$ cat config.mk
export PLATFORM = asap7
export DESIGN_NAME = memory_sequencer
export DESIGN_NICKNAME = d
export VERILOG_FILES = /design/src/rtl/memory_sequencer.sv
export SDC_FILE = /design/constraint.sdc
export NUM_CORES = 1
export LEC_CHECK = 0
export ABC_AREA = 1
export BUFFER_PORTS_ARGS = -buffer_cell BUFx2_ASAP7_75t_R
export CORE_MARGIN = 0.75
export CORE_UTILIZATION = 55
export CORNER = TC
export DETAILED_ROUTE_END_ITERATION = 16
export GPL_TIMING_DRIVEN = 0
export PLACE_DENSITY = 0.82
export SYNTH_ARGS = -nofsm -noshare
export SYNTH_HDL_FRONTEND = slang
export SYNTH_SLANG_ARGS = --single-unit
$ cat constraint.sdc
# times in ps, capacitances in fF
create_clock -name clk -period 370 [get_ports clk]
set_clock_uncertainty 10 [all_clocks]
set_input_delay 37 -clock clk [delete_from_list [all_inputs] [get_ports clk]]
set_output_delay 37 -clock clk [all_outputs]
set_load 1 [all_outputs]
$ cat src/rtl/memory_sequencer.sv
// memory_sequencer: drives bursts of word transfers between a serializer or
// deserializer and one of two memory blocks.
// Build option: define SEQ_ABORT_EN to add an abort input. While the burst is
// in RUN, abort drops it back to IDLE with no done pulse.
module memory_sequencer (
  input  logic       clk,
  input  logic       resetn,
  input  logic       start,
  input  logic       op_write,
  input  logic       block_sel,
  input  logic [7:0] base_addr,
  input  logic [7:0] word_count,
  input  logic       ser_ready,
  input  logic       deser_valid,
`ifdef SEQ_ABORT_EN
  input  logic       abort,
`endif
  output logic [1:0] memoryena,
  output logic [7:0] mem_addr,
  output logic       mem_go,
  output logic       busy,
  output logic       done
);

  typedef enum logic [1:0] {
    IDLE,
    RUN,
    FINISH
  } state_t;

  state_t     state;
  logic [7:0] remaining;
  logic       handshake;
  logic       abort_req;

`ifdef SEQ_ABORT_EN
  assign abort_req = abort;
`else
  assign abort_req = 1'b0;
`endif

  // Only the handshake that matches the latched direction can move a word.
  always_comb begin
    handshake = memoryena[0] ? deser_valid : ser_ready;
    mem_go    = (state == RUN) && handshake && !abort_req;
  end

  // Burst control: latch the request, step address/count per transfer, pulse done.
  always_ff @(posedge clk) begin
    if (!resetn) begin
      state     <= IDLE;
      memoryena <= '0;
      mem_addr  <= '0;
      remaining <= '0;
      busy      <= 1'b0;
      done      <= 1'b0;
    end else begin
      case (state)
        IDLE: begin
          done <= 1'b0;
          if (start) begin
            memoryena <= {block_sel, op_write};
            mem_addr  <= base_addr;
            remaining <= word_count;
            busy      <= 1'b1;
            if (word_count == 8'd0) begin
              state <= FINISH;
              done  <= 1'b1;
            end else begin
              state <= RUN;
            end
          end
        end
        RUN: begin
          if (abort_req) begin
            state <= IDLE;
            busy  <= 1'b0;
          end else if (mem_go) begin
            mem_addr  <= mem_addr + 8'd1;
            remaining <= remaining - 8'd1;
            if (remaining == 8'd1) begin
              state <= FINISH;
              done  <= 1'b1;
            end
          end
        end
        FINISH: begin
          state <= IDLE;
          busy  <= 1'b0;
          done  <= 1'b0;
        end
        default: begin
          state <= IDLE;
          busy  <= 1'b0;
          done  <= 1'b0;
        end
      endcase
    end
  end

endmodule

==> impl_metrics.csv, run 1 <==
group,metric,value,unit
place,dpl-instance-area,24.4,um^2
synth,synthXorXnorAreaFrac,1.55,%
synth,synth_nets,199,
flow_run,maxCapViolations,0,
timing,grt_setup_unrepaired,"false",
finish,post-route-cell-area,24.9,um^2
worst_setup_path,worst-endpoint-required,396,ps
cts,clock_sinks,22,
global_route,grt_first_pass_wirelength,662,um
floorplanning,die_w,7.62,um
worst_setup_path,path_cells,"INVx2 -> NOR2x2 -> OAI21x1 -> NAND2x2 -> INVx3 -> BUFx6f -> AO21x1 -> AOI21x1",
synth,synth.largest_area_cell,"DFFHQNx1",
timing,relSlewSlack,82.1,%
synth,synthCells,176,
worst_setup_path,data_arrival_at_the_endpoint_of_the_critical_path,332,ps
worst_setup_path,critical_path.startpoint_type,"flip-flop",
drt,drt-wirelength-per-cell,1.53,um
cts,number_of_gates_resized_after_cts,0,
synth,adder_cell_area_share_of_the_yosys_netlist,0,%
synth,synth_simple_gate_area_share,26.9,%
drt,dr.first_iter.drc_count,23,
drt,postRouteWirelength,397,um
place,port_buffers,34,
worst_setup_path,worstPathMaxFanout,10,
synth,synth.yosys.warnings,1,
timing,total_negative_slack_for_setup_checks,0,ps
synth,ys_top_cells_by_area,"DFFHQNx1 (31%), AOI21x1 (9.0%), NOR2x1 (8.9%), AO21x1 (8.5%), OAI21x1 (6.2%)",
worst_setup_path,cpPeakStageDelay,80,ps
finish,leading_cell_types_in_the_layout_fill_and_taps_excluded,"BUFx2 (43), INVx1 (27), DFFHQNx1 (22)",
cts,worst_skew_pair.late_latency,49,ps
place,globalplace.congestion,0.488,
timing,fmaxAchievable,3270,MHz
finish,finish.net_count,240,
worst_setup_path,timing_worst_setup_path_type,"reg2reg",
power,max-vdd-ir-drop,2.67,mV
timing,worst-slew-pin-transition,57.2,ps
synth,synth-seq-area-share,31.1,%
timing,slew_limit_fails,0,
worst_setup_path,timing.critical_path.to_type,"flip-flop",
cts,cts_tree,"done",
drt,first_pass_iters,2,
finish,finalCoreUtilization,68.6,%
finish,layout-drive-gt1-share,31.9,%
place,detailed_place_hpwl,318,um
floorplanning,floorplan.core_area,36.2,um^2
power,total_leakage_power,18.4,nW
finish,syn_to_final_growth,20.6,%
drt,dr_vias,1566,
timing,period_minus_slack,306,ps
cts,clock_tree.htree_level_count,1,
drt,final_antenna_net_count,0,
timing,hold_viol_final,0,
worst_setup_path,worst_path_max_delay_cell,"DFFHQNx1",
global_route,first_global_vias,1604,
cts,cts_max_path_buffers,2,
finish,diodes,0,
synth,seq_cells_post_synth,22,
cts,cts_made_buffers,3,
synth,synth_top_area_share,31.1,%
worst_hold_path,min-delay-path-class,"in2reg",
timing,setup_viol,0,
synth,synth_comb_area_leader,"compound AO/OA/AOI/OAI gates",
floorplanning,starting_density_of_the_core,56.9,%
floorplanning,die-height,7.62,um
synth,syn_area,20.6,um^2
cts,clk_pin_slew,39,ps
drt,detail_route.vias_per_cell,6.02,
cts,root_buffer,"BUFx2",
power,power.density,8510,nW/um^2
floorplanning,boundaryPins,36,
global_route,global_route.usage.total,8.84,%
synth,complex_gate_fraction_of_the_synthesized_area,31.5,%
worst_setup_path,family_of_cells_with_the_greatest_summed_delay_on_the_critical_path,"flip-flops",
finish,final_common_cell,"BUFx2",
floorplanning,die_area,58.1,um^2
worst_setup_path,rrSetupSlack,64,ps
floorplanning,placement_rows,22,
run_status,run_status,"finished clean",
worst_setup_path,critical_path.n_buffers_inverters,3,
global_route,grt_overflow,0,
global_route,maximum_number_of_pins_on_one_net_before_global_route_repair,13,
synth,post_synth.cell_area_avg,0.117,um^2
drt,drt_drc_violations_left,0,
synth,distinct_cells_synth,26,
timing,share_of_the_clock_period_used_by_the_worst_path_after_layout,82.7,%
layer usage:
metal | GRT usage [%] | wire length [um]
M7 | 0 | 0
M4 | 2.58 | 27
M6 | 0 | 0
M2 | 18.8 | 153
M3 | 19.4 | 205
M5 | 1.82 | 11
synth_stat cells (all sizes together):
master  number
NAND3        5
AOI211       1
NOR3         2
OR3          2
NAND2       13
AO22         2
AND2         7
BUF          6
AND3         3
INV         29
AOI21       16
OAI21       11
AO21        20
XNOR2        1
NOR2        22
OR4          2
DFFHQN      22
OAI22        1
OA21        10
XOR2         1
path summary, 6_finish.rpt:
path / start / to / depth (start not counted)
min reg2reg: memoryena[1]$_SDFFE_PN0P_ / memoryena[1]$_SDFFE_PN0P_ / 2
max: state[1]$_SDFFE_PN0P_ / mem_addr[2]$_SDFFE_PN0P_ / 8
max reg2reg: state[1]$_SDFFE_PN0P_ / mem_addr[2]$_SDFFE_PN0P_ / 8
min: base_addr[3] / mem_addr[3]$_SDFFE_PN0P_ / 3
cell type report:
cell class	instances	area [um^2]
plain buffers	6	0.525
clock buffers	4	0.335
repair buffers	36	2.62
well taps	44	1.28
inverters	29	1.31
flip-flops and latches	22	6.42
fillers	206	11.4
multi-input cells	119	12.4
report_power, final:
group | internal (mW) | switching (mW) | leakage, nW | total [mW]
Combinational | 0.0370 | 0.0471 | 13.0 | 0.0842
Clock | 0.0133 | 0.0224 | 0.341 | 0.0357
Sequential | 0.0833 | 0.00850 | 4.97 | 0.0918
Total | 0.134 | 0.0780 | 18.4 | 0.212
kinds of logic (layout without fill, tap and decap cells):
| kind of cell | after synthesis | in the layout |
|---|---|---|
| xor+xnor | 2 | 2 |
| simple gates | 56 | 56 |
| flops | 22 | 22 |
| buf+inv | 35 | 75 |
| compound gates | 61 | 61 |
stage by stage:
step / std cells / setup slack, ps / hold WS [ps] / total power [mW]
floorplan: 176 / 92.7 / 35.9 / 0.162
global placement: 254 / 67.0 / 54.5 / 0.177
detailed placement: 254 / 66.6 / 55.1 / 0.179
CTS: 260 / 64.0 / 2.13 / 0.212
global route: 260 / 51.8 / 0.809 / 0.219
finish: 260 / 63.8 / 1.31 / 0.212
tightest hold or removal path: stages:
cell      delay, ps
BUFx2            15
NAND2x1          12
AOI211x1         17
timing repair:
item / CTS / global route
hold endpoints to repair: 2 / 0
hold buffers: 2 / 0
setup buffers: 0 / 0
registers in the layout, indices dropped and copies added, names as in the netlist:
| name | cells |
|---|---|
| memoryena | 2 |
| busy | 1 |
| remaining | 8 |
| state | 2 |
| done | 1 |
| mem_addr | 8 |
Power figures use the tool's default switching activity.
==> run 2: changes to the inputs <==
--- a/config.mk
+++ b/config.mk
@@ -5,14 +5,14 @@
 export SDC_FILE = /design/constraint.sdc
 export NUM_CORES = 1
 export LEC_CHECK = 0
-export ABC_AREA = 1
+export ABC_AREA = 0
 export BUFFER_PORTS_ARGS = -buffer_cell BUFx2_ASAP7_75t_R
 export CORE_MARGIN = 0.75
 export CORE_UTILIZATION = 55
 export CORNER = TC
 export DETAILED_ROUTE_END_ITERATION = 16
 export GPL_TIMING_DRIVEN = 0
-export PLACE_DENSITY = 0.82
+export PLACE_DENSITY = 0.81
 export SYNTH_ARGS = -nofsm -noshare
 export SYNTH_HDL_FRONTEND = slang
 export SYNTH_SLANG_ARGS = --single-unit
==> constraint.sdc (replaced) <==
# times in ps, capacitances in fF
create_clock -name clk -period 290 [get_ports clk]
set_clock_uncertainty 10 [all_clocks]
set_input_delay 29 -clock clk [delete_from_list [all_inputs] [get_ports clk]]
set_output_delay 29 -clock clk [all_outputs]
set_load 1 [all_outputs]
==> run 2 against run 1 <==
Compared with the run above:
- synthesized area grew 7.3%
- flip-flop and latch count unchanged
- die area is 5.9% higher
==> impl_metrics.csv, run 2 <==
group,metric,value,unit
run_status,run_status,"finished clean",
worst_setup_path,worst_path_max_delay_cell,"DFFHQNx1",
worst_hold_path,min-delay-path-class,"in2reg",
floorplanning,starting_density_of_the_core,56.4,%
timing,period_minus_slack,279,ps
global_route,use_m4,3.08,%
worst_setup_path,data_arrival_at_the_endpoint_of_the_critical_path,240,ps
worst_setup_path,family_of_cells_with_the_greatest_summed_delay_on_the_critical_path,"buffers and inverters",
finish,nFillCells,219,
cts,clk_pin_slew,37,ps
cts,cts_tree,"done",
floorplanning,die-height,7.85,um
floorplanning,floorplan.core_area,39.2,um^2
power,max-vdd-ir-drop,2.85,mV
floorplanning,die_area,61.5,um^2
global_route,grt_first_pass_wirelength,856,um
synth,ys_top_cells_by_area,"DFFHQNx1 (29%), OA211x2 (6.8%), AO32x1 (5.3%), OA21x2 (5.1%), AND4x1 (4.6%)",
synth,synth_top_area_share,29.0,%
drt,postRouteWirelength,534,um
timing,setup_viol,0,
synth,post_synth.cell_area_avg,0.122,um^2
timing,final.setup.worst_slack,11.4,ps
drt,final_antenna_net_count,0,
floorplanning,boundaryPins,36,
worst_setup_path,critical_path.startpoint_type,"flip-flop",
timing,fmaxAchievable,3590,MHz
timing,total_negative_slack_for_setup_checks,0,ps
finish,final_cells,267,
global_route,global_route.usage.total,11.3,%
synth,distinct_cells_synth,30,
worst_setup_path,timing.critical_path.to_type,"output port",
worst_setup_path,cpPeakStageDelay,67,ps
place,globalplace.congestion,0.496,
drt,dr.first_iter.drc_count,86,
timing,hold_viol_final,0,
worst_setup_path,critical_path.n_buffers_inverters,4,
timing,slew_limit_fails,0,
synth,synth.yosys.warnings,1,
cts,worst_skew_pair.late_latency,48,ps
finish,layout-drive-gt1-share,44.3,%
synth,most_frequently_used_cell_type_in_the_post_synthesis_netlist,"INVx1",
drt,drt-wirelength-per-cell,2.00,um
timing,share_of_the_clock_period_used_by_the_worst_path_after_layout,96.1,%
cts,cts_made_buffers,3,
synth,postSynth.topFlopCell,"DFFHQNx1",
place,port_buffers,35,
cts,clock_tree.htree_level_count,1,
floorplanning,die_w,7.85,um
global_route,grt_m3_use,23.1,%
worst_setup_path,worstPathMaxFanout,10,
global_route,grt.busiest_layer,"M2",
drt,detail_route.vias_per_cell,7.48,
finish,diodes,0,
timing,grt_setup_unrepaired,"false",
cts,cts_max_path_buffers,2,
worst_setup_path,path_cells,"INVx2 -> BUFx4f -> NAND2x2 -> BUFx6f -> NOR2x1 -> BUFx2",
place,placed_cells_incl_taps,263,
drt,drt_drc_violations_left,0,
synth,synth_top_cells_by_count,"INVx1 (23), DFFHQNx1 (22), OA211x2 (13)",
global_route,first_global_vias,1883,
drt,dr_vias,1996,
global_route,maximum_number_of_pins_on_one_net_before_global_route_repair,12,
synth,synth-seq-area-share,29.0,%
synth,ys_async_sr_fraction,0,%
cts,clock_sinks,22,
synth,synthCells,182,
global_route,grt_util_m2,25.3,%
synth,synth_nets,205,
cts,root_buffer,"BUFx2",
finish,largestRegisters,"mem_addr: 8 flops, remaining: 8 flops",
finish,syn_to_final_growth,19.7,%
flow_run,maxCapViolations,0,
worst_setup_path,worst-endpoint-required,251,ps
drt,first_pass_iters,3,
synth,syn_area,22.1,um^2
finish,finish.net_count,246,
finish,final_common_cell,"BUFx2",
power,total_leakage_power,21.3,nW
place,dpl-instance-area,26.0,um^2
timing,worst-slew-pin-transition,59.2,ps
place,detailed_place_hpwl,400,um
synth,synth.largest_area_cell,"DFFHQNx1",
finish,leading_cell_types_in_the_layout_fill_and_taps_excluded,"BUFx2 (48), INVx1 (22), DFFHQNx1 (22)",
timing,relSlewSlack,81.5,%
finish,post-route-cell-area,26.5,um^2
cts,cts_hold_buf,0,
floorplanning,placement_rows,23,
worst_setup_path,timing_worst_setup_path_type,"reg2out",
place,place_ws,27.1,ps
global_route,grt_overflow,0,
power,power.density,10300,nW/um^2
synth,seq_cells_post_synth,22,
[run 2: worst paths after layout]
check	start	cells past startpoint	endpoint	slack, ps
setup / recovery	state[0]$_SDFFE_PN0P_	6	mem_go	11
hold / removal	resetn	3	remaining[3]$_SDFFE_PN0P_	3
setup reg to reg	mem_addr[1]$_SDFFE_PN0P_	4	mem_addr[7]$_SDFFE_PN0P_	33
hold reg to reg	done$_SDFFE_PN0P_	1	done$_SDFFE_PN0P_	44
[run 2: power by group]
part	switching, mW	internal [mW]	total, mW
sequential	0.0105	0.106	0.117
combinational	0.0590	0.0586	0.118
clock	0.0264	0.0109	0.0373
[run 2: metal layers]
layer	wire, um	vias up
M6	0	0
M2	186	1049
M1	-	763
M4	59	25
M7	0	-
M5	20	0
M3	266	159
[run 2: area by class of cell]
class                      instances  area (um^2)  share of cell area, %
buffer                            15         1.37                   5.17
tap                               46         1.34                   5.06
inverter                          24         1.11                   4.18
clock buffer                       3        0.219                  0.825
sequential                        22         6.42                   24.2
timing repair buffer              36         2.64                   9.95
multi-input combinational        121         13.4                   50.6
[run 2: worst min-delay path, delay by kind of cell]
family,cells,cell delay [ps]
buffers and inverters,2,34
AO/OA/AOI/OAI,1,15
[run 2: kinds of logic (layout without fill, tap and decap cells)]
family | after synthesis | count (layout) | synth area share (%)
AO/OA/AOI/OAI | 60 | 60 | 33.4
flip-flops | 22 | 22 | 29.0
AND/OR/NAND/NOR | 61 | 61 | 26.9
buffers and inverters | 39 | 78 | 10.7
[run 2: what timing repair did]
item | in CTS | in global routing
gates resized for setup | 3 | 2
hold endpoints to repair | 0 | 0
setup endpoints to repair | 1 | 1
setup buffers | 0 | 1
[run 2: through the flow]
stage / hold slack [ps] / utilization (%) / total power [mW]
finish: 3.08 / 67.6 / 0.272
global route: 5.55 / 67.6 / 0.281
CTS: 3.36 / 67.3 / 0.270
detailed placement: 44.1 / 66.4 / 0.235
global placement: 42.8 / 66.4 / 0.233
floorplan: 30.7 / - / 0.210
==> run 3: changes to the inputs <==
--- a/config.mk
+++ b/config.mk
@@ -7,6 +7,7 @@
 export LEC_CHECK = 0
 export ABC_AREA = 0
 export BUFFER_PORTS_ARGS = -buffer_cell BUFx2_ASAP7_75t_R
+export CAP_MARGIN = 20
 export CORE_MARGIN = 0.75
 export CORE_UTILIZATION = 55
 export CORNER = TC
==> constraint.sdc (replaced) <==
# times in ps, capacitances in fF
create_clock -name clk -period 310 [get_ports clk]
set_clock_uncertainty 10 [all_clocks]
set_input_delay 31 -clock clk [delete_from_list [all_inputs] [get_ports clk]]
set_output_delay 31 -clock clk [all_outputs]
set_load 1 [all_outputs]
==> run 3 against run 2 <==
Compared with the run above:
- first-iteration DRC count fell by 26%
- total power fell by 6.9%
- clock-buffer cell count did not move
- die area did not move
==> impl_metrics.csv, run 3 (same netlist as run 2, synthesis figures left out) <==
group,metric,value,unit
place,detailed_place_hpwl,400,um
timing,final.setup.worst_slack,13.0,ps
timing,total_negative_slack_for_setup_checks,0,ps
cts,cts_tree,"done",
drt,m2_length,179,um
timing,setup_viol,0,
worst_hold_path,min-delay-path-class,"in2reg",
drt,postRouteWirelength,533,um
drt,drt-wirelength-per-cell,2.00,um
cts,clock_sinks,22,
worst_setup_path,critical_path.startpoint_type,"flip-flop",
finish,largestRegisters,"mem_addr: 8 flops, remaining: 8 flops",
worst_setup_path,worstReg2RegStart,"mem_addr[1]$_SDFFE_PN0P_",
drt,detail_route.vias_per_cell,7.40,
cts,clock_tree.htree_level_count,1,
timing,share_of_the_clock_period_used_by_the_worst_path_after_layout,95.8,%
drt,m3WireLength,260,um
drt,first_pass_iters,3,
global_route,grt_first_pass_wirelength,856,um
power,max-vdd-ir-drop,2.63,mV
cts,clk_pin_slew,36,ps
worst_setup_path,family_of_cells_with_the_greatest_summed_delay_on_the_critical_path,"buffers and inverters",
drt,dr.first_iter.drc_count,64,
timing,grt_setup_unrepaired,"false",
global_route,first_global_vias,1898,
floorplanning,die_w,7.85,um
timing,slew_limit_fails,0,
worst_setup_path,timing_worst_setup_path_type,"reg2out",
finish,syn_to_final_growth,19.3,%
place,port_buffers,35,
worst_setup_path,worst_path_max_delay_cell,"DFFHQNx1",
finish,final_common_cell,"BUFx2",
floorplanning,starting_density_of_the_core,56.4,%
drt,final_antenna_net_count,0,
run_status,run_status,"finished clean",
drt,wl_m4,66,um
cts,cts_max_path_buffers,2,
floorplanning,die-height,7.85,um
worst_setup_path,data_arrival_at_the_endpoint_of_the_critical_path,256,ps
worst_setup_path,worstPathMaxFanout,10,
cts,root_buffer,"BUFx2",
finish,layout-drive-gt1-share,43.4,%
power,power.density,9590,nW/um^2
drt,dr_vias,1976,
worst_setup_path,cp-startpoint,"state[0]$_SDFFE_PN0P_",
finish,leading_cell_types_in_the_layout_fill_and_taps_excluded,"BUFx2 (48), INVx1 (23), DFFHQNx1 (22)",
power,total_leakage_power,21.1,nW
global_route,grt_overflow,0,
global_route,global_route.usage.total,11.2,%
worst_setup_path,worst-endpoint-required,269,ps
floorplanning,floorplan.core_area,39.2,um^2
timing,worst-slew-pin-transition,58.2,ps
place,place_ws,47.1,ps
finish,finish.net_count,246,
timing,relSlewSlack,81.8,%
worst_setup_path,timing.critical_path.to_type,"output port",
cts,worst_skew_pair.late_latency,48,ps
worst_setup_path,cpPeakStageDelay,64,ps
cts,cts_made_buffers,3,
flow_run,maxCapViolations,0,
cts,cts_hold_buf,0,
place,globalplace.congestion,0.496,
drt,drt_drc_violations_left,0,
timing,fmaxAchievable,3370,MHz
finish,diodes,0,
worst_setup_path,critical_path.n_buffers_inverters,4,
timing,hold_viol_final,0,
floorplanning,placement_rows,23,
global_route,maximum_number_of_pins_on_one_net_before_global_route_repair,12,
floorplanning,boundaryPins,36,
floorplanning,die_area,61.5,um^2
timing,period_minus_slack,297,ps
worst_setup_path,path_cells,"INVx1 -> BUFx3 -> NAND2x1 -> BUFx6f -> NOR2x1 -> BUFx2",
worst_hold_path,worstHoldStart,"resetn",
[run 3: changes by cell type in the layout (fill, tap and decap cells not counted)]
cell	previous run	this run
INVx1	22	23
BUFx4f	1	0
NAND2x2	1	0
BUFx3	2	3
INVx2	1	0
NAND2x1	7	8
[run 3: metrics by stage]
stage | power [mW] | area (um^2) | cells | hold slack (ps) | utilization, %
floorplan | 0.197 | 22.1 | 182 | 32.7 | -
global placement | 0.218 | 26.0 | 263 | 42.8 | 66.4
detailed placement | 0.220 | 26.0 | 263 | 44.1 | 66.4
CTS | 0.251 | 26.3 | 266 | 5.36 | 67.0
global route | 0.262 | 26.4 | 267 | 7.55 | 67.3
finish | 0.253 | 26.4 | 267 | 4.88 | 67.3
[run 3: power breakdown]
| part | internal [mW] | leakage [nW] | total [mW] | switching, mW |
|---|---|---|---|---|
| logic | 0.0544 | 16.0 | 0.109 | 0.0548 |
| registers | 0.0996 | 4.96 | 0.109 | 0.00965 |
| clock network | 0.0102 | 0.205 | 0.0348 | 0.0246 |
| total | 0.164 | 21.1 | 0.253 | 0.0890 |
[run 3: per-layer routing]
layer | vias up | GRT usage, % | part of all wire (%)
M7 | - | 0 | 0
M6 | 0 | 0 | 0
M5 | 0 | 3.69 | 4.9
M4 | 30 | 3.43 | 12
M3 | 167 | 22.8 | 49
M2 | 1016 | 24.8 | 34
M1 | 763 | - | -
[run 3: cell type report]
| cell class | count | area [um^2] |
|---|---|---|
| buffer | 15 | 1.34 |
| timing repair buffer | 36 | 2.64 |
| multi-input combinational | 121 | 13.4 |
| inverter | 24 | 1.09 |
| clock buffer | 3 | 0.219 |
| sequential | 22 | 6.42 |
| tap | 46 | 1.34 |
| fill | 221 | 12.8 |
[run 3: path summary, 6_finish.rpt]
check                                                 end  slack (ps)  depth (start not counted)
worst max-delay path                               mem_go          13                          6
worst min-delay path            remaining[3]$_SDFFE_PN0P_           5                          3
worst max register to register   mem_addr[7]$_SDFFE_PN0P_          55                          4
worst min register to register          done$_SDFFE_PN0P_          44                          1
[run 3: repair_timing]
| action | CTS | global route |
|---|---|---|
| gates resized for setup | 1 | 1 |
| setup endpoints to repair | 1 | 1 |
| setup buffers | 0 | 1 |
[run 3: worst min-delay path: cells and delay by family]
family,cells,cell delay (ps)
AO/OA/AOI/OAI,1,15
buffers and inverters,2,34
